[src/rtl/demux_sched_pkg.sv]
`default_nettype none
// +----------------------------------------------------------------------+
// | Module   : demux_sched_pkg                                           |
// | Purpose  : Shared constants and state type for the 8-channel demux   |
// |            sequencing controller.                                    |
// | Contents : MODE_ADDR / MODE_RR mode codes, NUM_CH, SEL_W, state_t    |
// | Revision : 1.0 - initial release                                     |
// +----------------------------------------------------------------------+
package demux_sched_pkg;

  localparam logic MODE_ADDR = 1'b0;
  localparam logic MODE_RR   = 1'b1;

  localparam int NUM_CH = 8;
  localparam int SEL_W  = 3;

  typedef enum logic [0:0] {
    EMPTY = 1'b0,
    ISSUE = 1'b1
  } state_t;

endpackage
`default_nettype wire

[src/rtl/demux_sched_8ch_rr_pick.sv]
`default_nettype none
// +----------------------------------------------------------------------+
// | Module   : rr_pick                                                   |
// | Purpose  : Combinational rotating-priority encoder. Returns the first |
// |            set bit of mask searching upward from base with wrap.     |
// | Ports    : mask  - candidate channels                                |
// |            base  - search start position                             |
// |            sel   - selected channel (base when nothing is found)     |
// |            found - at least one mask bit is set                      |
// | Revision : 1.0 - initial release                                     |
// +----------------------------------------------------------------------+
module rr_pick
  import demux_sched_pkg::*;
(
  input  logic [NUM_CH-1:0] mask,
  input  logic [SEL_W-1:0]  base,
  output logic [SEL_W-1:0]  sel,
  output logic              found
);

  logic [SEL_W-1:0] w_idx;

  // Walk from the farthest offset back toward base so the closest hit wins.
  always_comb begin
    sel   = base;
    found = 1'b0;
    w_idx = base;
    for (int i = NUM_CH - 1; i >= 0; i--) begin
      w_idx = base + SEL_W'(i);
      if (mask[w_idx]) begin
        sel   = w_idx;
        found = 1'b1;
      end
    end
  end

endmodule
`default_nettype wire

[src/rtl/demux_sched_8ch.sv]
`default_nettype none
// +----------------------------------------------------------------------+
// | Module   : demux_sched_8ch                                           |
// | Purpose  : Sequencing controller for a 1-to-8 demux. Holds one word,  |
// |            routes it by address or round-robin, supervises stalls    |
// |            with a timeout and counts discarded words.                |
// | Ports    : clk, rst (async, active-high)                             |
// |            mode, chan_en, flush            - control                  |
// |            in_valid/in_ready/in_data/in_dest - upstream handshake    |
// |            out_data/out_sel/out_valid/out_ready - channel side       |
// |            drop_pulse, timeout_pulse, drop_cnt, busy - status        |
// | Revision : 1.0 - initial release                                     |
// +----------------------------------------------------------------------+
module demux_sched_8ch
  import demux_sched_pkg::*;
#(
  parameter int DW      = 8,
  parameter int TIMEOUT = 16,
  parameter int CNT_W   = 8
) (
  input  logic                clk,
  input  logic                rst,
  input  logic                mode,
  input  logic [NUM_CH-1:0]   chan_en,
  input  logic                flush,
  input  logic                in_valid,
  output logic                in_ready,
  input  logic [DW-1:0]       in_data,
  input  logic [SEL_W-1:0]    in_dest,
  output logic [DW-1:0]       out_data,
  output logic [SEL_W-1:0]    out_sel,
  output logic [NUM_CH-1:0]   out_valid,
  input  logic [NUM_CH-1:0]   out_ready,
  output logic                drop_pulse,
  output logic                timeout_pulse,
  output logic [CNT_W-1:0]    drop_cnt,
  output logic                busy
);

  // Wait counter only has to reach TIMEOUT-1.
  localparam int WAIT_W = (TIMEOUT > 1) ? $clog2(TIMEOUT) : 1;
  localparam logic [WAIT_W-1:0] c_wait_last = WAIT_W'((TIMEOUT > 0) ? TIMEOUT - 1 : 0);

  state_t             r_state;
  state_t             w_state_next;
  logic [DW-1:0]      r_data;
  logic [SEL_W-1:0]   r_sel;
  logic [SEL_W-1:0]   r_rr_ptr;
  logic [WAIT_W-1:0]  r_wait;
  logic [CNT_W-1:0]   r_drop_cnt;
  logic               r_drop_pulse;
  logic               r_timeout_pulse;

  logic [SEL_W-1:0]   w_rr_sel;
  logic               w_rr_found;
  logic [SEL_W-1:0]   w_dest;
  logic               w_deliver;
  logic               w_in_ready;
  logic               w_accept;
  logic               w_load;
  logic               w_drop;
  logic               w_timeout;
  logic               w_flush_drop;
  logic               w_discard;

  rr_pick u_rr_pick (
    .mask  (chan_en),
    .base  (r_rr_ptr),
    .sel   (w_rr_sel),
    .found (w_rr_found)
  );

  assign w_deliver  = (r_state == ISSUE) && out_ready[r_sel];
  assign w_in_ready = !flush && ((r_state == EMPTY) || w_deliver) &&
                      !((mode == MODE_RR) && !w_rr_found);
  assign w_accept   = in_valid && w_in_ready;
  assign w_dest     = (mode == MODE_RR) ? w_rr_sel : in_dest;

  // Round-robin picks only enabled channels, so a drop is only possible
  // in addressed mode.
  assign w_load       = w_accept && chan_en[w_dest];
  assign w_drop       = w_accept && !chan_en[w_dest];
  // Flush takes precedence over a coincident timeout: one discard, no pulse.
  assign w_timeout    = (TIMEOUT > 0) && (r_state == ISSUE) && !w_deliver &&
                        !flush && (r_wait == c_wait_last);
  assign w_flush_drop = flush && (r_state == ISSUE) && !w_deliver;
  assign w_discard    = w_drop || w_timeout || w_flush_drop;

  always_comb begin
    w_state_next = r_state;
    if (w_load) begin
      w_state_next = ISSUE;
    end else if (w_deliver || w_timeout || w_flush_drop) begin
      w_state_next = EMPTY;
    end
  end

  always_ff @(posedge clk or posedge rst) begin
    if (rst) begin
      r_state         <= EMPTY;
      r_data          <= '0;
      r_sel           <= '0;
      r_rr_ptr        <= '0;
      r_wait          <= '0;
      r_drop_cnt      <= '0;
      r_drop_pulse    <= 1'b0;
      r_timeout_pulse <= 1'b0;
    end else begin
      r_state         <= w_state_next;
      r_drop_pulse    <= w_drop;
      r_timeout_pulse <= w_timeout;
      if (w_load) begin
        r_data <= in_data;
        r_sel  <= w_dest;
      end
      if (w_accept && (mode == MODE_RR)) begin
        r_rr_ptr <= w_rr_sel + 1'b1;
      end
      // Counts stall cycles of the word currently held; any change of
      // occupancy restarts it.
      if (w_load || w_deliver || (w_state_next == EMPTY)) begin
        r_wait <= '0;
      end else begin
        r_wait <= r_wait + 1'b1;
      end
      if (w_discard && (r_drop_cnt != {CNT_W{1'b1}})) begin
        r_drop_cnt <= r_drop_cnt + 1'b1;
      end
    end
  end

  always_comb begin
    out_valid = '0;
    if (r_state == ISSUE) begin
      out_valid[r_sel] = 1'b1;
    end
  end

  assign in_ready      = w_in_ready;
  assign out_data      = r_data;
  assign out_sel       = r_sel;
  assign drop_pulse    = r_drop_pulse;
  assign timeout_pulse = r_timeout_pulse;
  assign drop_cnt      = r_drop_cnt;
  assign busy          = (r_state == ISSUE);

endmodule
`default_nettype wire
[config.mk]
export PLATFORM = asap7
export DESIGN_NAME = demux_sched_8ch
export DESIGN_NICKNAME = d
export VERILOG_FILES = /design/src/rtl/demux_sched_pkg.sv /design/src/rtl/demux_sched_8ch_rr_pick.sv /design/src/rtl/demux_sched_8ch.sv
export SDC_FILE = /design/constraint.sdc
export NUM_CORES = 1
export LEC_CHECK = 0
export ABC_AREA = 1
export BUFFER_PORTS_ARGS = -buffer_cell BUFx4_ASAP7_75t_R
export CORE_MARGIN = 2
export CORE_UTILIZATION = 62
export CORNER = BC
export CTS_CLUSTER_DIAMETER = 5
export DETAILED_ROUTE_END_ITERATION = 6
export HOLD_SLACK_MARGIN = 2.0
export PLACE_DENSITY = 0.84
export SYNTH_ARGS = -nofsm -noshare
export SYNTH_HDL_FRONTEND = slang
export SYNTH_HIERARCHICAL = 1
export SYNTH_MINIMUM_KEEP_SIZE = 0
export SYNTH_SLANG_ARGS = --single-unit
[constraint.sdc]
# times in ps, capacitances in fF
create_clock -name clk -period 570 [get_ports clk]
set_input_delay 28.5 -clock clk [delete_from_list [all_inputs] [get_ports clk]]
set_output_delay 28.5 -clock clk [all_outputs]
set_load 5 [all_outputs]
==> results list, run 1 <==
- Timing would allow up to 2170 MHz.
- Across the VDD grid, the largest voltage drop is 5.80 mV.
- TritonCTS built the clock tree.
* Kind of capture point of the worst setup path: register
- Number of global-route vias before repair: 3048
- After legalization and detailed placement, the total HPWL measured 752 µm.
- Most repeated cell in the gate-level netlist after synthesis: INVx1
- Fill cell count: 387
- Count of unresolved DRC violations after routing: 0
- Iteration-0 DRC count of the detailed router: 62
* Kind of start point of the critical path: register
- Gates resized during post-CTS repair numbered 0.
- In this design, the largest share of critical-path delay is due to compound AO/OA/AOI/OAI gates.
- STA puts the critical path data arrival time at 485 ps.
* Most used DFF post-synth: DFFASRHQNx1
- Nets: 492
- Setup violations remaining at the end of the flow were counted as 0.
- The clock period could shrink to 461 ps.
* Critical path cell sequence: INVx1 > XOR2x2 > OAI21x1 > AOI21x1 > NOR2x2 > NAND2x2 > OAI21x1 > AOI21x1 > NAND2x1 > AOI21x1 > OAI21x1 > NAND2x1 > OAI21x1 > AOI21x1 > NAND2x1 > AOI21x1 > NOR2x1 > NOR2x2 > AO21x2
* Height of the die: 12.4 µm
- Routed WL: 872 µm
- CTS saw 29 sinks.
- Site Rows: 30
- Worst hold path cell count: 2
* Critical Setup Path Class: reg2reg
- Number of buffers inserted during clock tree synthesis: 5
- The first global-routing pass estimated 1430 µm of wire.
- Number of diodes: 0
* Async SR Flop Fraction: 1.00
- The largest total area in the synthesized netlist belongs to DFFASRHQNx1.
- Horizontal die dimension: 12.4 µm
- The number of hold buffers added after CTS was 0.
- Worst path required time: 594 ps
* Routability Congestion: 0.560
- The cell sitting at the root of the clock tree is a BUFx2.
* Global route overflow: 0
- Number of slew-limit violations in the final report: 0
- Die area: 154 µm²
- The largest individual stage delay along the critical path comes from the cell INVx1.
- Period Utilization, post-route: 0.808
* Max-capacitance violation count: 0
* Per-cell via count in the routed design: 6.25
- Critical path buffer and inverter count: 1
- Total power divided by cell area: 20200 nW/µm²
- Leakage component of the power: 0.0296 µW
* Transition time at the pin with the least slew margin: 180 ps
- Top Ports: 63
- Remaining number of nets flagged by the antenna check after routing: 0
* Proportion of synthesized chip area in sequential cells: 0.250
- The most numerous cell type found on the critical path is AOI21x1.
* Number of port buffers: 62
- Post-synthesis sequential element count: 29
- Post-route cell area: 52.5 µm²
* Initial Util: 0.652
* Critical path depth in cells: 19
- In the post-synthesis netlist, the biggest area contributors are DFFASRHQNx1 25%, OAI21x1 10%, NAND2x1 9.2%, NOR2x1 8.6%, AOI21x1 7.2%.
- Number of cell instances on the worst register-to-register path: 19
* Layout cell share with drive strength beyond 1: 0.330
- The mapped netlist covers 43.9 µm².
- Iteration count of the initial detailed-routing pass: 2
* Unique masters post-synth: 31
- Core region area: 67.4 µm²
* Standard cell area after detailed placement: 51.6 µm²
- Measured against its own limit, the worst slew margin works out to 0.438.
* Unrepaired setup endpoints after global routing: false
- Postcts setup bufs: 0
- At the later pin of the worst-skew pair, clock insertion delay measures 37 ps.
- Yosys printed 33 warnings.
- Area growth from synthesis to layout: 19.6%
- Top cell types by occurrence after synthesis: 61 x INVx1, 46 x NAND2x1, 43 x NOR2x1
- Largest net degree at the start of global routing: 30
* GR Util All Layers: 0.0702
- Post-Route Skew: 3.08 ps
* Total Neg Setup Slack: 0 ps
- For this run, the slowest stage of the critical path takes 56 ps.
- In this run the deepest clock path goes through 2 buffers.
- After detailed routing, the average wire length per cell comes to 1.67 µm.
- Detailed routing inserted a total of 3258 vias.
- The run finished with clean final reports.
* H-tree lvl count: 2
- After synthesis, the mean cell area works out to 0.118 µm².
* Gate count after technology mapping: 373
- Across all register-to-register paths, the minimum setup slack is 109 ps.
- Final Hold Fails: 0
- Clk slew on worst S/H paths: 22 ps
- Path class of the lowest-slack min-delay path: in2reg
- Along the worst path, the maximum fanout reaches 22.
- Area fraction of the dominant cell type after synthesis: 0.250
==> cell families (layout without fill, tap and decap cells) <==
group / after synthesis / in the layout / synth area share
AND/OR/NAND/NOR: 148 / 148 / 0.331
AO/OA/AOI/OAI: 99 / 99 / 0.246
buffers and inverters: 81 / 141 / 0.116
flip-flops: 29 / 29 / 0.250
XOR/XNOR: 15 / 15 / 0.0551
other: 1 / 29 / 0.000996
==> final timing paths <==
| path | start | endpoint |
|---|---|---|
| max in group asynchronous | rst | r_rr_ptr[0] |
| hold reg to reg | r_wait[0] | r_wait[1] |
| hold / removal | in_data[5] | out_data[5] |
| min in group asynchronous | rst | drop_cnt[6] |
| setup reg to reg | r_rr_ptr[0] | out_data[0] |
| setup / recovery | r_rr_ptr[0] | out_data[0] |
==> final cells by class <==
class,instances,area [µm²],area share
Tap cell,60,1.75,0.0333
Clock buffer,8,0.948,0.0181
Multi-Input combinational cell,262,27.8,0.529
Sequential cell,29,11.0,0.209
Tie cell,29,1.27,0.0242
Timing Repair Buffer,62,6.33,0.121
Inverter,71,3.46,0.0658
==> through the flow <==
step / std cells / power (µW) / util / setup WS [ps] / hold slack [ps]
finish: 521 / 1060 / 0.779 / 109 / 8.21
global route: 521 / 1100 / 0.779 / 92.2 / 6.34
CTS: 521 / 1060 / 0.779 / 113 / 7.13
detailed placement: 513 / 998 / 0.765 / 117 / 49.2
global placement: 513 / 987 / 0.765 / 125 / 48.9
floorplan: 401 / 924 / - / 176 / 31.4
==> sequential cells by signal (all words and copies together), names as in the netlist <==
| name | count |
|---|---|
| drop_cnt | 8 |
| out_data | 8 |
| out_sel | 3 |
| timeout_pulse | 1 |
| r_wait | 4 |
| drop_pulse | 1 |
| busy | 1 |
| r_rr_ptr | 3 |
==> cells in the final DEF, fill, tap and decap left out, types with 3 or more instances in the layout <==
cell type	n
OAI21x1	38
BUFx2	5
NOR2x1	43
NAND3x1	9
XOR2x2	11
XNOR2x2	3
AO21x2	11
BUFx4	62
AND3x1	8
TIEHIx1	29
NAND2x1	46
OR2x2	4
INVx1	61
NAND2x2	7
AND2x2	22
AO21x1	16
INVx2	4
DFFASRHQNx1	29
NOR2x2	7
AOI21x1	27
OA21x2	7
==> worst register-to-register path, stage by stage (launching register included) <==
cell and delay [ps]:
DFFASRHQNx1 47, INVx1 56, XOR2x2 56, OAI21x1 17, AOI21x1 21, NOR2x2 18, NAND2x2 12, OAI21x1 9
AOI21x1 10, NAND2x1 9, AOI21x1 10, OAI21x1 13, NAND2x1 16, OAI21x1 31, AOI21x1 20, NAND2x1 10
AOI21x1 10, NOR2x1 17, NOR2x2 35, AO21x2 31
==> layer usage <==
layer  GRT usage  wire length [µm]
M2         0.153               312
M4        0.0228                85
M7             0                 0
M5        0.0287                66
M6             0                 0
M3         0.138               408
==> report_power, final <==
group	internal, µW	leakage (µW)	switching (µW)
clock	39.3	0.000750	27.8
sequential	102	0.00316	33.8
combinational	348	0.0256	510
Note: power is estimated with default switching activity, not from simulation.
==> run 2, diff against run 1 <==
--- a/config.mk
+++ b/config.mk
@@ -8,12 +8,12 @@
 export ABC_AREA = 1
 export BUFFER_PORTS_ARGS = -buffer_cell BUFx4_ASAP7_75t_R
 export CORE_MARGIN = 2
-export CORE_UTILIZATION = 62
+export CORE_UTILIZATION = 57
 export CORNER = BC
 export CTS_CLUSTER_DIAMETER = 5
 export DETAILED_ROUTE_END_ITERATION = 6
 export HOLD_SLACK_MARGIN = 2.0
-export PLACE_DENSITY = 0.84
+export PLACE_DENSITY = 0.78
 export SYNTH_ARGS = -nofsm -noshare
 export SYNTH_HDL_FRONTEND = slang
 export SYNTH_HIERARCHICAL = 1
==> constraint.sdc (replaced) <==
# times in ps, capacitances in fF
create_clock -name clk -period 467 [get_ports clk]
set_input_delay 23.35 -clock clk [delete_from_list [all_inputs] [get_ports clk]]
set_output_delay 23.35 -clock clk [all_outputs]
set_load 5 [all_outputs]
==> run 2 against run 1 <==
Clock skew shrank 0.49 ps; wire length decreased by 1.9%; cell area increased by 0.86%; sequential share of layout area is 0.18 points lower; die area is 5.9% higher; worst setup slack lost 78 ps; maximum frequency increased by 5.8%; via count fell by 1.6%; global-route usage is 0.47 points lower; critical path depth increased by 1; cell count rose by 1.3%; largest cell class unchanged; utilization fell by 5.2 points.
==> results list, run 2 (same netlist as run 1, synthesis figures left out) <==
* Final Hold Fails: 0 (unchanged)
- The initial cell density of the core came to 0.603 (-0.0484).
* Number of buffers inserted during clock tree synthesis: 5 (unchanged)
* Global-route wire length before repair: 1440 µm (+0.56%)
* Hpwl dp: 740 µm (-1.6%)
* Top Ports: 63 (unchanged)
- The worst setup slack after layout came to 31.8 ps (-77.6 ps).
- The average detailed-routed wire length per instance came to 1.62 µm (-3.2%).
- Total Neg Setup Slack: 0 ps (unchanged)
- Pre-CTS setup slack: 37.3 ps (-79.2 ps)
- Share of power burned in the clock network: 0.063 (about the same)
* Path class of the lowest-slack min-delay path: in2reg
- The count of final max-slew check failures is 0 (unchanged).
- The count of filler cells inserted in the layout is 413 (+6.7%).
- Standard cell area after detailed placement: 51.8 µm² (+0.45%)
- STA classifies the critical path endpoint as a register.
- The post-detailed-route count of antenna-violating nets is 0 (unchanged).
- Number of port buffers: 62 (unchanged)
- The number of post-CTS setup repair buffers is 0 (unchanged).
- TritonCTS built the clock tree.
- The insertion delay of the later-clocked pin in the worst-skew pair was 36 ps (about the same).
- Number of global-route vias before repair: 3055 (+0.23%)
- Switching portion of total power: 0.538 (-0.00116)
- Site Rows: 31 (+3.3%)
- DR vias: 3207 (-1.6%)
- The routability congestion estimate came to 0.548 (-2.1%).
- The count of placed standard cells including taps came to 517 (+0.78%).
* Most frequent cells in the layout: 62 x BUFx4, 61 x INVx1, 46 x NAND2x1
* Number of buffers between clock root and the deepest sink: 2 (unchanged)
- The maximum resistive drop on vdd is 5.95 mV (+2.6%).
- The number of violations reported at the end of detailed-routing iteration 0 was 80 (+29%).
- Layout cell share with drive strength beyond 1: 0.337 (+0.00719)
- The die width is 12.8 µm (+2.9%).
* Worst path required time: 492 ps (-102 ps)
- H-tree lvl count: 2 (unchanged)
* Period Utilization, post-route: 0.932 (+0.124)
- Global route overflow: 0 (unchanged)
- The net total in the final layout is 497 (+1.0%).
* Switching power: 697 µW (+22%)
- The sequential group share of total power is 0.128 (about the same).
* Post-Route Skew: 2.59 ps (-0.491 ps)
* Core region area: 72.8 µm² (+8.0%)
- Post-route cell area: 53.0 µm² (+0.86%)
* GR Util All Layers: 0.0655 (-0.00473)
* WP data arrival: 460 ps (-25 ps)
- The instance count along the most critical hold path is 2 (unchanged).
- Number of cell instances on the worst register-to-register path: 20 (+1)
- The overall power of the completed layout was 1300 µW (+22%).
* Root Driver: BUFx2
- Count of non-filler cells in the finished layout: 528 (+1.3%)
- Count of unresolved DRC violations after routing: 0 (unchanged)
- The vias per cell was 6.07 (-2.9%).
- The post-route minimum period was 435 ps (-25.4 ps).
- The number of iterations in the first detailed-routing pass was 2 (unchanged).
- The power density of the placed cells came to 24500 nW/µm² (+21%).
* CP max FO: 22 (unchanged)
- Kind of start point of the critical path: register
- Maximum achievable frequency: 2300 MHz (+5.8%)
* Die area: 163 µm² (+5.9%)
- Worst slew slack as a fraction of its limit: 0.422 (-0.0158)
- Setup repair after global routing left no endpoint under its margin.
- The count of final setup violators was 0 (unchanged).
- The critical path is of the reg2reg type.
- Clk slew on worst S/H paths: 23 ps (about the same)
- The total of max-cap violations was 0 (unchanged).
- Commonest non-fill, non-tap cell in the layout: BUFx4
- The count of clock tree sinks is 29 (unchanged).
- The run finished with clean final reports.
* Height of the die: 12.8 µm (+2.9%)
* Leakage component of the power: 0.0298 µW (+0.87%)
- Transition time at the pin with the least slew margin: 185 ps (+5.06 ps)
- The share of power burned in combinational logic is 0.810 (about the same).
* Number of diodes: 0 (unchanged)
- Area growth from synthesis to layout: 20.6%
- The wire length reported by the detailed router was 855 µm (-1.9%).
- Cell internal power dissipation: 599 µW (+22%)
* Largest net degree at the start of global routing: 30 (unchanged)
-- run 2: area by class of cell --
class / instances / area (µm²) / share of cell area
well taps: 62 / 1.81 / 0.0341
tie cells: 29 / 1.27 / 0.0240
clock buffers: 8 / 0.948 / 0.0179
repair buffers: 67 / 6.72 / 0.127
inverters: 71 / 3.46 / 0.0653
flip-flops and latches: 29 / 11.0 / 0.208
multi-input cells: 262 / 27.8 / 0.524
-- run 2: power groups by stage --
stage                     logic [µW]  clock network, µW  registers (µW)
after floorplan                  979                  0             149
after global placement          1050                  0             168
after detailed placement        1050                  0             168
after CTS                       1060               82.1             166
after global routing            1100               84.9             168
final                           1050               81.2             165
-- run 2: timing repair --
item / in CTS / in global routing
hold endpoints to repair: 2 / 1
hold buffers: 2 / 1
gates resized for setup: 0 / 0
-- run 2: through the flow --
stage          utilization  hold slack (ps)
5_1_grt              0.728             2.19
4_1_cts              0.727             3.40
2_1_floorplan            -             26.3
6_report             0.728             3.32
3_5_place_dp         0.712             43.9
3_3_place_gp         0.712             43.9
-- run 2: final timing paths --
kind | from | to | slack, ps
worst max register to register | r_rr_ptr[1] | out_data[2] | 32
worst min-delay path | in_data[3] | out_data[3] | 3
max in group asynchronous | rst | r_rr_ptr[0] | 399
worst min register to register | r_wait[0] | r_wait[0] | 50
worst max-delay path | r_rr_ptr[1] | out_data[2] | 32
min in group asynchronous | rst | r_wait[3] | 32
-- run 2: per-layer routing --
metal	global-route usage	vias up	wire length (µm)
M7	0	-	0
M6	0	2	0
M5	0.0252	2	54
M4	0.0225	49	75
M3	0.126	142	394
M2	0.146	1703	330
M1	-	1309	-
-- run 2: worst max-delay path: stages (launching register included) --
cell and delay (ps):
DFFASRHQNx1 48, INVx1 33, BUFx3 28, XNOR2x2 29, INVx1 10, AOI21x1 17, NOR2x2 15, INVx1 13
OA21x2 19, OAI21x1 8, NAND2x1 12, XOR2x1 29, NAND2x1 20, NAND2x2 24, AOI21x1 11, NAND2x1 12
AOI21x1 10, NOR2x1 16, NOR2x2 33, NOR2x1 14, AO21x2 14
==> run 3, diff against run 2 <==
--- a/config.mk
+++ b/config.mk
@@ -8,14 +8,13 @@
 export ABC_AREA = 1
 export BUFFER_PORTS_ARGS = -buffer_cell BUFx4_ASAP7_75t_R
 export CORE_MARGIN = 2
-export CORE_UTILIZATION = 57
+export CORE_UTILIZATION = 58
 export CORNER = BC
 export CTS_CLUSTER_DIAMETER = 5
 export DETAILED_ROUTE_END_ITERATION = 6
 export HOLD_SLACK_MARGIN = 2.0
-export PLACE_DENSITY = 0.78
+export MAX_ROUTING_LAYER = M5
+export PLACE_DENSITY = 0.79
 export SYNTH_ARGS = -nofsm -noshare
 export SYNTH_HDL_FRONTEND = slang
-export SYNTH_HIERARCHICAL = 1
-export SYNTH_MINIMUM_KEEP_SIZE = 0
 export SYNTH_SLANG_ARGS = --single-unit
==> run 3 against run 2 <==
Area after synthesis increased by 11%; flip-flop and latch count unchanged; critical path depth is 1 lower; first-iteration DRC count down 41%; global-route usage rose by 3.1 points; maximum frequency grew 5.0%; via count rose by 17%; register-to-register slack improved by 21 ps.
==> results list, run 3 <==
- Avg Synthesized Cell Area: 0.114 µm² (-3.1%)
- In this run the critical register-to-register path is captured at out_data[1].
- Count of unresolved DRC violations after routing: 0 (unchanged)
* Gate count after technology mapping: 427 (+14%)
- Start point of the worst hold path: in_data[1]
- Async SR Flop Fraction: 1.00 (unchanged)
* Tmin final: 415 ps (-20.5 ps)
- Most used DFF post-synth: DFFASRHQNx1
- The library cells used most frequently in the layout, excluding fill and tap cells, are 65 x INVx1, 62 x NAND2x1, 62 x BUFx4.
- The via count of the first global-routing pass was 3476 (+14%).
- The largest stage delay on the critical path came to 59 ps (+11 ps).
* Number of buffers inserted during clock tree synthesis: 5 (unchanged)
- Post-cts repair resize count: 0 (unchanged)
- Compared with the post-synthesis result, the final layout area differs by 19.1%.
* Pre-CTS setup slack: 58.0 ps (+20.7 ps)
- The area inside the core boundary came to 80.8 µm² (+11%).
- DR vias: 3744 (+17%)
- Critical path cell sequence: BUFx3 > INVx3 > NAND2x1 > AO21x1 > NAND2x1 > AND2x2 > NOR2x1 > INVx1 > AO21x1 > INVx1 > OAI21x1 > AOI21x1 > NOR2x2 > NAND2x1 > AOI21x1 > NOR2x2 > NOR2x2 > NOR2x1 > AO21x2
* Result of the run: completed
- The worst setup path is of the reg2reg kind.
* Sum of M3 wire segment lengths after detailed routing: 556 µm (+41%)
- Sum of M4 wire segment lengths after detailed routing: 79 µm (+5.3%)
- The data required time of the critical path was 492 ps (about the same).
- The clock tree skew after final layout was 3.07 ps (+0.480 ps).
- Crit path setup slack, layout: 52.4 ps (+20.5 ps)
- The number of cells traversed by the worst register-to-register path came to 19 (-5.0%).
- Global route overflow: 0 (unchanged)
- The average detailed-routed wire length per instance is 1.82 µm (+13%).
- The netlist area before placement is 48.7 µm² (+11%).
- The maximum number of pins on one net before global-route repair was 30 (unchanged).
- Area of the multi-input gates: 32.9 µm² (+18%)
- Die area: 173 µm² (+6.2%)
- The data arrival time of the critical path came to 439 ps (-21 ps).
* H-tree lvl count: 2 (unchanged)
- The worst setup slack for register-to-register paths is 52 ps (+21 ps).
- Kind of capture point of the worst setup path: register
- Critical path buffer and inverter count: 4 (unchanged)
- Clk slew on worst S/H paths: 22 ps (about the same)
- Per-cell via count in the routed design: 6.40 (+5.4%)
- The first-pass GRT wire length came to 1720 µm (+20%).
- The pin slew with the least headroom to its limit came to 181 ps (-3.98 ps).
- Unrepaired setup endpoints after global routing: false
- Of all cell types, the one taking the most synthesized area is DFFASRHQNx1.
- Commonest non-fill, non-tap cell in the layout: INVx1
* Final Hold Fails: 0 (unchanged)
- The maximum fanout count along the critical path came to 22 (unchanged).
- Horizontal die dimension: 13.2 µm (+3.0%)
- The logic depth of the worst setup path including buffers was 19 (-5.0%).
* Clock insertion delay at the later pin of the skew report: 37 ps (about the same)
- TritonCTS built the clock tree.
- Number of diodes: 0 (unchanged)
* Iteration-0 DRC count of the detailed router: 47 (-41%)
- Most repeated cell in the gate-level netlist after synthesis: INVx1
* Total setup violations reported at the end of the flow: 0 (unchanged)
- Hold worst-path end: out_data[1]
* Unique masters post-synth: 29 (-6.5%)
- Top Ports: 63 (unchanged)
- The largest individual stage delay along the critical path comes from the cell DFFASRHQNx1.
- Top cell types by occurrence after synthesis: 65 x INVx1, 62 x NAND2x1, 56 x NOR2x1
- The half-perimeter wire length after detailed placement came to 926 µm (+25%).
* Kind of cell adding the most delay to the critical path: simple AND/OR/NAND/NOR gates
- Fill cell count: 452 (+9.4%)
* Iteration count of the initial detailed-routing pass: 3 (+1)
* Root Driver: BUFx2
- The sequential cell area came to 11.0 µm² (unchanged).
- The count of standard-cell rows was 33 (+6.5%).
* Layout cell share with drive strength beyond 1: 0.287 (-0.0498)
- Area fraction of the dominant cell type after synthesis: 0.226 (-0.0247)
- Post-synthesis sequential element count: 29 (unchanged)
- Count of non-filler cells in the finished layout: 585 (+11%)
* Proportion of synthesized chip area in sequential cells: 0.226 (-0.0247)
* Max-capacitance violation count: 0 (unchanged)
- Worst slew slack as a fraction of its limit: 0.435 (+0.0124)
- The instance count along the most critical hold path is 2 (unchanged).
* Maximum achievable frequency: 2410 MHz (+5.0%)
- Total Neg Setup Slack: 0 ps (unchanged)
- The wire length reported by the detailed router is 1070 µm (+25%).
* Initial Util: 0.603 (-0.000646)
* Number of port buffers: 62 (unchanged)
- Path class of the lowest-slack min-delay path: in2reg
* CTS sink count: 29 (unchanged)
- The routability congestion estimate came to 0.591 (+8.0%).
- Height of the die: 13.2 µm (+3.0%)
- Number of warning messages in the yosys log: 1 (-97%)
- Period Utilization, post-route: 0.888 (-0.0440)
- The post-detailed-route count of antenna-violating nets was 0 (unchanged).
- Count of placed standard cells including taps: 575 (+11%)
* Nets: 550 (+11%)
- The global-route usage over all layers is 0.0962 (+0.0307).
- RR Startpoint: r_rr_ptr[0]
- Number of buffers between clock root and the deepest sink: 2 (unchanged)
* Area contributors post-synth: DFFASRHQNx1 23%, AOI21x1 12%, NAND2x1 11%, OAI21x1 11%, NOR2x1 10%
- Wire length the detailed router placed on M2: 398 µm (+21%)
* Kind of start point of the critical path: register
* Number of slew-limit violations in the final report: 0 (unchanged)
## run 3: changes by cell type after synthesis, moves of 6 or more
cell	change
NOR2x1	+13
OAI21x1	+7
OA21x2	+7
NAND2x2	-6
NAND2x1	+16
AOI21x1	+23
## run 3: repair_timing
item | CTS | global route
setup buffers | 0 | 0
endpoints found under the hold margin | 1 | 1
hold buffers | 1 | 1
## run 3: area by class of cell
cell class,count,share of cell area
multi-input cells,314,0.567
flip-flops and latches,29,0.190
repair buffers,68,0.118
inverters,71,0.0553
well taps,66,0.0332
tie cells,29,0.0219
clock buffers,8,0.0156
## run 3: worst reg2reg max path, stage delays in order, from the launching register on
cell,delay [ps]
DFFASRHQNx1,59
BUFx3,26
INVx3,20
NAND2x1,17
AO21x1,20
NAND2x1,10
AND2x2,19
NOR2x1,24
INVx1,22
AO21x1,24
INVx1,10
OAI21x1,15
AOI21x1,22
NOR2x2,16
NAND2x1,12
AOI21x1,11
NOR2x2,14
NOR2x2,32
NOR2x1,18
AO21x2,15
## run 3: per-stage QoR
step                       util  instance area [µm²]  hold slack [ps]
final                     0.718                 58.0             4.20
after global routing      0.718                 58.0             2.27
after CTS                 0.717                 57.9             2.26
after detailed placement  0.705                 56.9             43.9
after global placement    0.705                 56.9             43.8
after floorplan               -                 49.9             26.3
## run 3: worst max-delay path by stage
stage / startpoint / slack (ps) / to
global placement: r_rr_ptr[0] / 67 / out_data[2]
finish: r_rr_ptr[0] / 52 / out_data[1]
floorplan: r_rr_ptr[0] / 114 / out_sel[1]
global route: r_rr_ptr[0] / 36 / out_data[1]
CTS: r_rr_ptr[0] / 55 / out_data[7]
detailed placement: r_rr_ptr[0] / 58 / out_data[7]
## run 3: kinds of logic (layout without fill, tap and decap cells)
logic type	count (synthesis)	in the layout	share of synthesized area
buffers and inverters	83	147	0.0985
other	1	29	0.000898
AO/OA/AOI/OAI	136	136	0.311
flip-flops	29	29	0.226
XOR/XNOR	12	12	0.0395
AND/OR/NAND/NOR	166	166	0.324
## run 3: layer usage
| layer | GRT usage | up-vias | share of wire |
|---|---|---|---|
| M4 | 0.0133 | 33 | 0.074 |
| M2 | 0.161 | 1994 | 0.37 |
| M7 | - | - | 0 |
| M1 | - | 1507 | - |
| M6 | - | 0 | 0 |
| M5 | 0.0191 | 0 | 0.031 |
| M3 | 0.161 | 210 | 0.52 |
Power of run 3 is not shown: default switching activity piles up to over one toggle a cycle in this logic, so the estimate is an artifact.
